$ cat src/rtl/sha1_result_collector.sv
// sha1_result_collector
// Collects matching nonces from the nonce-search stage into a small FIFO,
// hands them to the host over valid/ready, counts hashes and matches, and
// reports completion once the search is done and every result has drained.
// Optional feature macro: SHA1_COLLECT_CONTEXT_EN (store the 160-bit digest
// alongside each nonce; otherwise res_context is tied to zero).
module sha1_result_collector #(
  parameter int NONCE_SIZE = 16,
  parameter int DEPTH      = 4,
  parameter int COUNT_W    = 32
) (
  input  logic                  clk,
  input  logic                  rst_n,
  input  logic                  start,
  input  logic                  hash_in,
  input  logic                  match_in,
  input  logic                  done_in,
  input  logic [NONCE_SIZE-1:0] nonce_in,
  input  logic [159:0]          context_in,
  output logic                  res_valid,
  input  logic                  res_ready,
  output logic [NONCE_SIZE-1:0] res_nonce,
  output logic [159:0]          res_context,
  output logic [COUNT_W-1:0]    hash_count,
  output logic [COUNT_W-1:0]    match_count,
  output logic                  overflow,
  output logic                  busy,
  output logic                  complete
);

  localparam int AW = $clog2(DEPTH);

  typedef enum logic [1:0] {IDLE, RUN, DRAIN, COMPLETE} state_t;

  state_t                  state_q;
  logic [AW:0]             wp_q, wp_d, rp_q, rp_d;
  logic [COUNT_W-1:0]      hashCount_q, hashCount_d;
  logic [COUNT_W-1:0]      matchCount_q, matchCount_d;
  logic                    overflow_q, overflow_d;
  logic [NONCE_SIZE-1:0]   nonceMem_q [DEPTH];

  logic empty, full, pop, capture, hit, push, drop, emptyNext;

  // The extra pointer bit distinguishes a full FIFO from an empty one
  assign empty     = (wp_q == rp_q);
  assign full      = (wp_q[AW] != rp_q[AW]) && (wp_q[AW-1:0] == rp_q[AW-1:0]);
  assign pop       = !empty && res_ready;
  assign capture   = (state_q == RUN) && !start;
  assign hit       = capture && hash_in && match_in;
  assign push      = hit && (!full || pop);
  assign drop      = hit && full && !pop;
  assign emptyNext = (wp_d == rp_d);

  // Next-state for pointers, counters and the sticky overflow flag; start flushes everything
  always_comb begin
    wp_d         = wp_q;
    rp_d         = rp_q;
    hashCount_d  = hashCount_q;
    matchCount_d = matchCount_q;
    overflow_d   = overflow_q;
    if (start) begin
      wp_d         = '0;
      rp_d         = '0;
      hashCount_d  = '0;
      matchCount_d = '0;
      overflow_d   = 1'b0;
    end else begin
      if (pop)  rp_d = rp_q + 1'b1;
      if (push) wp_d = wp_q + 1'b1;
      if (capture && hash_in && (hashCount_q != {COUNT_W{1'b1}}))
        hashCount_d = hashCount_q + 1'b1;
      if (hit && (matchCount_q != {COUNT_W{1'b1}}))
        matchCount_d = matchCount_q + 1'b1;
      if (drop) overflow_d = 1'b1;
    end
  end

  // Register pointers, counters, overflow and the search FSM
  always_ff @(posedge clk or negedge rst_n) begin
    if (!rst_n) begin
      state_q      <= IDLE;
      wp_q         <= '0;
      rp_q         <= '0;
      hashCount_q  <= '0;
      matchCount_q <= '0;
      overflow_q   <= 1'b0;
    end else begin
      wp_q         <= wp_d;
      rp_q         <= rp_d;
      hashCount_q  <= hashCount_d;
      matchCount_q <= matchCount_d;
      overflow_q   <= overflow_d;
      if (start) begin
        state_q <= RUN;
      end else begin
        case (state_q)
          IDLE:     state_q <= IDLE;
          RUN:      if (done_in) state_q <= emptyNext ? COMPLETE : DRAIN;
          DRAIN:    if (emptyNext) state_q <= COMPLETE;
          COMPLETE: state_q <= COMPLETE;
          default:  state_q <= IDLE;
        endcase
      end
    end
  end

  // FIFO storage needs no reset: outputs are masked while the FIFO is empty
  always_ff @(posedge clk) begin
    if (push) nonceMem_q[wp_q[AW-1:0]] <= nonce_in;
  end

  assign res_valid   = !empty;
  assign res_nonce   = empty ? '0 : nonceMem_q[rp_q[AW-1:0]];
  assign hash_count  = hashCount_q;
  assign match_count = matchCount_q;
  assign overflow    = overflow_q;
  assign busy        = (state_q == RUN) || (state_q == DRAIN);
  assign complete    = (state_q == COMPLETE);

`ifdef SHA1_COLLECT_CONTEXT_EN
  logic [159:0] ctxMem_q [DEPTH];

  // Digest storage travels in lockstep with the nonce storage
  always_ff @(posedge clk) begin
    if (push) ctxMem_q[wp_q[AW-1:0]] <= context_in;
  end

  assign res_context = empty ? '0 : ctxMem_q[rp_q[AW-1:0]];
`else
  logic unusedContext;
  assign unusedContext = ^context_in;
  assign res_context   = '0;
`endif

endmodule

$ cat config.mk
export PLATFORM = ihp-sg13g2
export DESIGN_NAME = sha1_result_collector
export DESIGN_NICKNAME = d
export VERILOG_FILES = /design/src/rtl/sha1_result_collector.sv
export SDC_FILE = /design/constraint.sdc
export NUM_CORES = 1
export LEC_CHECK = 0
export ABC_AREA = 1
export BUFFER_PORTS_ARGS = -buffer_cell sg13g2_buf_2
export CELL_PAD_IN_SITES_DETAIL_PLACEMENT = 1
export CELL_PAD_IN_SITES_GLOBAL_PLACEMENT = 1
export CORE_UTILIZATION = 35
export DETAILED_ROUTE_END_ITERATION = 12
export PLACE_DENSITY = 0.87
export SLEW_MARGIN = 20
export SYNTH_ARGS = -nofsm -noshare
export SYNTH_HDL_FRONTEND = slang
export SYNTH_SLANG_ARGS = --single-unit
$ cat constraint.sdc
create_clock -name clk -period 3.05 [get_ports clk]
set_input_delay 0.7625 -clock clk [delete_from_list [all_inputs] [get_ports clk]]
set_output_delay 0.7625 -clock clk [all_outputs]
set_load 0.005 [all_outputs]
==> metrics.txt, run 1 <==
area of the multi-input gates=0.005093 mm2; Pwr per Cell Area=285.8 mW/mm2; Post-route DRC=0; fin crit share=1.019; global-route wire length before repair=51.49 mm; RSZ-0062 raised after global routing=true; r2r setup slk=-0.06 ns; Setup-failing EPs final=1; top-level port count=427; Die W=236.5 um; sequential area share after synthesis=0.4724; most frequent cells in the layout=nand2_1 (207), tielo (160), inv_1 (143); Post-synth top flop=dfrbpq_1; P_sw=0.0009038 W; dominant cell type by area after synthesis=dfrbpq_1; Switching Share=0.1778; Clock Latency Late Sink=0.37 ns; fraction of layout cells with a size suffix above 1=0.1353; Comb pwr share=0.059; diodes inserted=0; Post-Syn Area per Cell=13.25 um2; slowest stage cell, crit path=nand4_1; maximum clock insertion buffer count=3; Pins Over Slew Limit=0; fin crit period=3.107 ns; internal power=0.004178 W; CP max FO=4; port bufs=106; Post-DP Area=0.01581 mm2; Final WS setup=-0.05693 ns; slew margin rel.=0.8559; core footprint=0.03953 mm2; Routed Antenna Nets=0; routed wl Metal3=14.29 mm; peak supply drop=0.007999 V; Metal4 wire len=1.239 mm; Area growth syn-to-layout=25.14%; # fillers=2952; Worst path max stage delay=0.21 ns; initial antenna violation count=0; wire per inst=25.83 um; Critical Path AT=3.35 ns; Core Util, Final=0.4498; vias in the first global route=7464; depth of the CTS H-tree=5; cell mode on critical path=buf_1; max_cap viols=0; Initial Util=0.3594; height of the die=236.5 um; synthesized area=0.01421 mm2; via count=7285; Req. time, crit path=3.29 ns; die footprint=0.05593 mm2; Yosys cell types=22; largest net degree at the start of global routing=17; detailed placement HPWL=26.71 mm; Starting DRT DRC Count=407; failing checks=max-fanout violations, negative setup slack; Startpoint Class=flip-flop; clk root buf=buf_8; Clock Power Share=0.441; Reg clk slew, reported paths=0.03 ns; register area=0.006717 mm2; TritonCTS Buffers=49; Taps Inserted=0; hold buffer count at CTS=0; Seq pwr share=0.500; Fmax=321.9 MHz; most common cell after layout, fill and taps aside=nand2_1; CTS tree=done; Rows=52; gr usage total=0.07813; CP endpoint kind=flip-flop; Final Skew=0.009139 ns; CP Buf/Inv Count=28; worst-margin pin slew=0.3613 ns; flops & latches, synth=137; post-layout net count=1566; delay-heaviest family, CP=buffers and inverters; total wire length=35.90 mm; max-fanout violation count=1; largest cells by area after synthesis=dfrbpq_1 (47%), nand2_1 (11%), buf_1 (10%); P_leak=1288 nW; worst setup path class=flip-flop to flip-flop; placer congestion estimate=0.5893; Final Hold Vio Count=0; synth warn=1; vias per inst=5.241; Post-Synthesis Cells=1072; CTS sink count=137; status=finished, violations left; Hold Path Class=flip-flop to flip-flop; fin area=0.01778 mm2; grt total ovfl=0; TritonRoute pass-1 iters=6; top-area cell type share of the netlist area=0.4724; DRT Metal2 WL=20.37 mm
## routing by layer
layer / track usage / share of wire / up-vias
Metal5: 0 / 0.00025 / -
Metal1: - / - / 3783
Metal2: 0.2057 / 0.57 / 3344
Metal4: 0.002869 / 0.035 / 4
Metal3: 0.1135 / 0.40 / 154
## Yosys cell counts (all sizes together) (3+ instances only)
cell,number
buf,214
nand2,210
dfrbpq,137
inv,135
o21ai,85
nor2,58
nand3,51
nand4,50
a21oi,42
nand2b,34
nor3,26
a22oi,17
xnor2,7
xor2,3
## flip-flops by register name, summed over array words and instances (netlist names)
register / count
nonceMem_q: 64
overflow: 1
rp_q: 3
state_q: 2
hash_count: 32
wp_q: 3
match_count: 32
## cells by family after synthesis
family / count (synthesis) / share of synthesized area
simple gates: 430 / 0.2539
buf+inv: 349 / 0.1684
compound gates: 144 / 0.09407
flops: 137 / 0.4724
xor+xnor: 10 / 0.01022
other cells: 2 / 0.001022
## layout make-up
cell class | count | share of cell area
Inverter | 135 | 0.04143
Clock inverter | 9 | 0.002755
Clock buffer | 49 | 0.08459
Multi-Input combinational cell | 584 | 0.2864
Timing Repair Buffer | 252 | 0.1156
Tie cell | 224 | 0.09143
Sequential cell | 137 | 0.3778
## metrics by stage
step           setup WS, ns  TNS (ns)  instances  hold slack (ns)  total power [W]
2_1_floorplan        0.6653         0       1294           0.2657         0.002775
3_5_place_dp         0.1192         0       1278           0.2789         0.002840
3_3_place_gp         0.2579         0       1276           0.2746         0.002826
4_1_cts             0.02138         0       1337           0.2890         0.005091
5_1_grt             -0.2359    -4.066       1390           0.3002         0.005257
6_report           -0.05693  -0.05693       1390           0.2862         0.005083
## worst paths after layout
kind                       cells past startpoint             start               end
max                                           35    match_count[1]    match_count[8]
min                                            2  nonceMem_q[1][8]  nonceMem_q[1][8]
max reg2reg                                   35    match_count[1]    match_count[8]
min reg2reg                                    2  nonceMem_q[1][8]  nonceMem_q[1][8]
max in group asynchronous                      4             rst_n    hash_count[20]
min in group asynchronous                      1             rst_n    hash_count[21]
## worst min-delay path, stage by stage (launching register included)
cell and delay (ns):
dfrbpq_1 0.17, nand2_1 0.04, o21ai_1 0.04
## power by group through the flow
| stage | registers [W] | clock network (W) | logic (W) |
|---|---|---|---|
| finish | 0.00254 | 0.00224 | 0.000298 |
| global route | 0.00255 | 0.00237 | 0.000340 |
| CTS | 0.00254 | 0.00227 | 0.000284 |
| detailed placement | 0.00256 | 0 | 0.000280 |
| global placement | 0.00256 | 0 | 0.000269 |
| floorplan | 0.00255 | 0 | 0.000226 |
## timing repair
item                                    in CTS  in global routing
setup buffers                                1                 54
endpoints found under the setup margin      13                 62
gates resized for setup                      0                  8
pin swaps                                    2                 17
(Power assumes the default switching activity.)
==> run 2, diff against run 1 <==
- CORE_UTILIZATION: 35 -> 38
- PLACE_DENSITY: 0.87 -> 0.94
- clock period: 3.05 -> 3.75 ns (I/O delays scaled with it)
==> run 2 against run 1 <==
The flow finishes with violations (max-fanout violations). Count of clock-buffer cells in the layout unchanged. Cell area down 3.1%. Critical path type unchanged. Largest power group unchanged. Wire length down 4.5%. Critical endpoint is now match_count[15]. Flip-flop and latch count unchanged. Total power down 19%.
==> metrics.txt, run 2 (synthesis gave the netlist of run 1 again) <==
status=finished, violations left; failing checks=max-fanout violations; hold buffer count at CTS=0 (unchanged); clk root buf=buf_8; total wire length=34.30 mm (-4.5%); CTS tree=done; internal power=0.003396 W (-19%); Tot Pwr=0.004130 W (-19%); Startpoint Class=flip-flop; slowest stage cell, crit path=nand3_1; max reg flops=64 (unchanged); grt total ovfl=0 (unchanged); worst-margin pin slew=0.3327 ns (-0.02864 ns); TritonRoute pass-1 iters=5 (-1); routed wl Metal3=14.12 mm (-1.1%); worst setup path class=flip-flop to flip-flop; maximum clock insertion buffer count=3 (unchanged); Hold Path Class=flip-flop to flip-flop; max-fanout violation count=1 (unchanged); cell count after placement=1263 (-1.2%); Comb pwr share=0.058 (about the same); Place WS=0.4673 ns (+0.3481 ns); largest net degree at the start of global routing=17 (unchanged); delay-heaviest family, CP=simple AND/OR/NAND/NOR gates; most common cell after layout, fill and taps aside=nand2_1; Die W=228.4 um (-3.4%); critical-path cell list=nand2_2 > nor3_2 > nand4_1 > nor3_2 > nand4_1 > nor3_2 > nand4_1 > nor3_2 > nand4_1 > nor3_2 > nand3_1 > nor3_2 > nand3_1 > buf_1 > buf_1 > nand2_1 > nand2_1 > a21oi_1; Post-route DRC=0 (unchanged); Switching Share=0.1774 (-0.0004514); cell mode on critical path=nor3_2; CP endpoint kind=flip-flop; Metal4 wire len=779 um (-37%); top-level port count=427 (unchanged); CTS sink count=137 (unchanged); DRT Metal2 WL=19.37 mm (-4.9%); # fillers=2673 (-9.5%); Resized cells post-CTS=0 (unchanged); TritonCTS Buffers=49 (unchanged); vias in the first global route=7536 (+0.96%); Worst path max stage delay=0.31 ns (+0.10 ns); fin crit period=3.357 ns (+0.2498 ns); placer congestion estimate=0.5869 (-0.41%); height of the die=228.4 um (-3.4%); fin crit share=0.8951 (-0.1235); register area=0.006711 mm2 (about the same); Area growth syn-to-layout=21.30%; depth of the CTS H-tree=5 (unchanged); peak supply drop=0.01154 V (+44%); fraction of layout cells with a size suffix above 1=0.1287 (-0.006561); vias per inst=5.410 (+3.2%); Taps Inserted=0 (unchanged); post-layout net count=1497 (-4.4%); CP max FO=8 (+4); slew margin rel.=0.8673 (+0.01142); max_cap viols=0 (unchanged); max layer used=Metal5; Seq pwr share=0.501 (about the same); Pins Over Slew Limit=0 (unchanged); P_leak=1137 nW (-12%); fin cells=1321 (-5.0%); P_sw=0.0007324 W (-19%); Starting DRT DRC Count=343 (-16%); Clock Power Share=0.441 (about the same); Setup-failing EPs final=0 (-1); gr usage total=0.08547 (+0.007339); Final Skew=0.006566 ns (-0.002573 ns); RSZ-0062 raised after global routing=false; Initial Util=0.3896 (+0.03018); detailed placement HPWL=26.28 mm (-1.6%); Pwr per Cell Area=239.6 mW/mm2 (-16%); Setup TNS Final=0 ns (+0.05693 ns); port bufs=106 (unchanged); Final WS setup=0.3933 ns (+0.4502 ns); Post-CTS Setup Inserts=0 (-1); Fmax=297.9 MHz (-7.4%); core footprint=0.03647 mm2 (-7.7%); CP Buf/Inv Count=2 (-93%); area of the multi-input gates=0.005089 mm2 (about the same); Critical Path AT=3.59 ns (+0.24 ns); via count=7146 (-1.9%); diodes inserted=0 (unchanged); initial antenna violation count=0 (unchanged); most frequent cells in the layout=nand2_1 (207), tielo (160), inv_1 (144); die footprint=0.05215 mm2 (-6.7%); Req. time, crit path=3.99 ns (+0.70 ns); Clock Latency Late Sink=0.37 ns (about the same); Final Hold Vio Count=0 (unchanged); Rows=50 (-3.8%); Routed Antenna Nets=0 (unchanged); global-route wire length before repair=52.33 mm (+1.6%); wire per inst=25.96 um (+0.51%); Reg clk slew, reported paths=0.03 ns (about the same)
## run 2: cell count changes in the layout (fill, tap and decap cells not counted), moves of 2 or more
cell	before	now
dfrbpq_2	3	0
buf_4	2	0
dfrbpq_1	134	137
buf_2	117	106
buf_1	133	77
## run 2: path summary, 6_finish.rpt
| kind | start | end | slack [ns] | cells after the start |
|---|---|---|---|---|
| worst max-delay path | match_count[0] | match_count[15] | 0.39 | 18 |
| worst min-delay path | nonceMem_q[0][3] | nonceMem_q[0][3] | 0.29 | 2 |
| worst max register to register | match_count[0] | match_count[15] | 0.39 | 18 |
| worst min register to register | nonceMem_q[0][3] | nonceMem_q[0][3] | 0.29 | 2 |
| max in group asynchronous | rst_n | hash_count[9] | 2.12 | 4 |
| min in group asynchronous | rst_n | match_count[3] | 0.82 | 1 |
## run 2: worst reg2reg max path, delay by kind of cell, from the launching register on
kind	cells	stage delay [ns]
flip-flops	1	0.21
AO/OA/AOI/OAI	1	0.07
buffers and inverters	2	0.36
AND/OR/NAND/NOR	15	2.57
## run 2: area by class of cell
class                   count  share of cell area
clock buffers              49             0.08727
clock inverters             9            0.002842
inverters                 135             0.04264
multi-input cells         584              0.2953
flip-flops and latches    137              0.3894
tie cells                 224             0.09433
repair buffers            183             0.08822
## run 2: metal layers
metal | track usage | vias up
Metal2 | 0.2245 | 3356
Metal1 | - | 3634
Metal5 | 0 | -
Metal3 | 0.1264 | 153
Metal4 | 0.001089 | 3
## run 2: stage by stage
step | area (um2) | hold slack, ns | utilization
3_3_place_gp | 15680 | 0.2765 | 0.4300
2_1_floorplan | 15820 | 0.2657 | -
3_5_place_dp | 15680 | 0.2813 | 0.4300
5_1_grt | 17240 | 0.3049 | 0.4726
4_1_cts | 17240 | 0.2901 | 0.4726
6_report | 17240 | 0.2871 | 0.4726
## run 2: power groups by stage
stage                     registers (W)  logic, W  clock network, W
after detailed placement        0.00208  0.000223                 0
final                           0.00207  0.000241           0.00182
after global placement          0.00208  0.000214                 0
after CTS                       0.00207  0.000228           0.00184
after global routing            0.00207  0.000275           0.00191
after floorplan                 0.00207  0.000184                 0
==> run 3, diff against run 2 <==
- CTS_BUF_LIST: not set -> sg13g2_buf_8
==> run 3 against run 2 <==
Flip-flop and latch count unchanged. Sequential power is essentially flat. Non-clock buffer count is the same. Maximum frequency is 0.81% lower. Critical path type unchanged. Critical path depth is the same. Largest cell class unchanged. Clock power down 20%. The flow still finishes with violations (max-fanout violations). Worst setup slack worse by 0.028 ns. Count of clock-buffer cells in the layout stayed put. Sequential share of layout area is 0.80 points higher.
==> metrics.txt, run 3 (synthesis gave the netlist of run 1 again) <==
most frequent cells in the layout=nand2_1 (207), tielo (160), inv_1 (144); Taps Inserted=0 (unchanged); total wire length=33.68 mm (-1.8%); die footprint=0.05215 mm2 (unchanged); height of the die=228.4 um (unchanged); post-layout net count=1497 (unchanged); core footprint=0.03647 mm2 (unchanged); vias per inst=5.350 (-1.1%); detailed placement HPWL=26.28 mm (unchanged); Setup TNS Final=0 ns (unchanged); Post-DP Area=0.01568 mm2 (unchanged); most common cell after layout, fill and taps aside=nand2_1; Startpoint Class=flip-flop; peak supply drop=0.005452 V (-53%); Reg clk slew, reported paths=0.03 ns (about the same); Pins Over Slew Limit=0 (unchanged); worst setup path class=flip-flop to flip-flop; slew margin rel.=0.8738 (+0.006474); Resized cells post-CTS=0 (unchanged); CTS tree=done; Critical Path AT=3.56 ns (-0.03 ns); depth of the CTS H-tree=5 (unchanged); gr usage total=0.08430 (-0.001170); cell count after placement=1263 (unchanged); Post-route DRC=0 (unchanged); port bufs=106 (unchanged); Hold Path Class=flip-flop to flip-flop; fin cells=1321 (unchanged); max_cap viols=0 (unchanged); RSZ-0062 raised after global routing=false; Die W=228.4 um (unchanged); clk root buf=buf_8; grt total ovfl=0 (unchanged); max reg flops=64 (unchanged); Core Util, Final=0.4630 (-0.009552); Fmax=295.5 MHz (-0.81%); fin crit period=3.384 ns (+0.02754 ns); Starting DRT DRC Count=305 (-11%); via count=7068 (-1.1%); Area growth syn-to-layout=18.85%; r2r setup slk=0.37 ns (-0.03 ns); largest net degree at the start of global routing=17 (unchanged); vias in the first global route=7499 (-0.49%); TritonRoute pass-1 iters=5 (unchanged); Pwr per Cell Area=222.9 mW/mm2 (-7.0%); CP max FO=8 (unchanged); placer congestion estimate=0.5869 (unchanged); TritonCTS Buffers=49 (unchanged); CTS sink count=137 (unchanged); global-route wire length before repair=51.74 mm (-1.1%); Routed Antenna Nets=0 (unchanged); status=finished, violations left; fraction of layout cells with a size suffix above 1=0.1287 (unchanged); top-level port count=427 (unchanged); Clock Latency Late Sink=0.30 ns (-0.07 ns); diodes inserted=0 (unchanged); Setup-failing EPs final=0 (unchanged); Final Skew=0.006621 ns (+0.00005474 ns); worst hold slack=0.2892 ns (+0.002115 ns); hold buffer count at CTS=0 (unchanged); fin crit share=0.9025 (+0.007345); Rows=50 (unchanged); fin area=0.01689 mm2 (-2.0%); initial antenna violation count=0 (unchanged); Final Hold Vio Count=0 (unchanged); CP endpoint kind=flip-flop; P_leak=1150 nW (+1.1%); Req. time, crit path=3.92 ns (-0.07 ns); worst-margin pin slew=0.3165 ns (-0.01623 ns); maximum clock insertion buffer count=3 (unchanged); # fillers=2702 (+1.1%); Post-CTS Setup Inserts=0 (unchanged); wire per inst=25.49 um (-1.8%); failing checks=max-fanout violations; max-fanout violation count=1 (unchanged); Initial Util=0.3896 (unchanged)
[run 3: changes by cell type in the layout (fill, tap and decap cells not counted)]
cell,previous run,this run
buf_8,33,49
buf_16,16,0
[run 3: path summary, 6_finish.rpt]
path | startpoint | end | cells after the start
min in group asynchronous | rst_n | match_count[3] | 1
max in group asynchronous | rst_n | hash_count[9] | 4
min reg2reg | nonceMem_q[1][8] | nonceMem_q[1][8] | 2
max reg2reg | match_count[0] | match_count[15] | 18
min | nonceMem_q[1][8] | nonceMem_q[1][8] | 2
max | match_count[0] | match_count[15] | 18
[run 3: area by class of cell]
type	instances	area, um2	area share
Sequential cell	137	6711	0.3974
Multi-Input combinational cell	584	5089	0.3014
Tie cell	224	1626	0.09627
Timing Repair Buffer	183	1520	0.09004
Clock buffer	49	1156	0.06844
Inverter	135	734.8	0.04352
Clock inverter	9	48.99	0.002901
[run 3: critical path: stages, from the launching register on]
cell,delay (ns)
dfrbpq_1,0.21
nand2_2,0.10
nor3_2,0.10
nand4_1,0.25
nor3_2,0.14
nand4_1,0.30
nor3_2,0.14
nand4_1,0.22
nor3_2,0.12
nand4_1,0.26
nor3_2,0.17
nand3_1,0.21
nor3_2,0.15
nand3_1,0.31
buf_1,0.19
buf_1,0.17
nand2_1,0.08
nand2_1,0.06
a21oi_1,0.07
[run 3: power by group]
| group | switching [W] | internal, W |
|---|---|---|
| logic | 0.000158 | 0.0000829 |
| clock network | 0.000492 | 0.000962 |
| registers | 0.0000247 | 0.00204 |
[run 3: stage by stage]
stage                     worst slack, ns  total power, W
after global placement             0.6794        0.002294
after floorplan                     1.344        0.002257
after global routing              0.02494        0.003893
final                              0.3657        0.003763
after CTS                          0.3740        0.003768
after detailed placement           0.4673        0.002305
[run 3: metal layers]
metal / up-vias / routed length, um / GRT usage
Metal5: - / 0 / 0
Metal4: 0 / 637 / 0.001173
Metal3: 133 / 14050 / 0.1260
Metal2: 3300 / 18990 / 0.2196
Metal1: 3635 / - / -
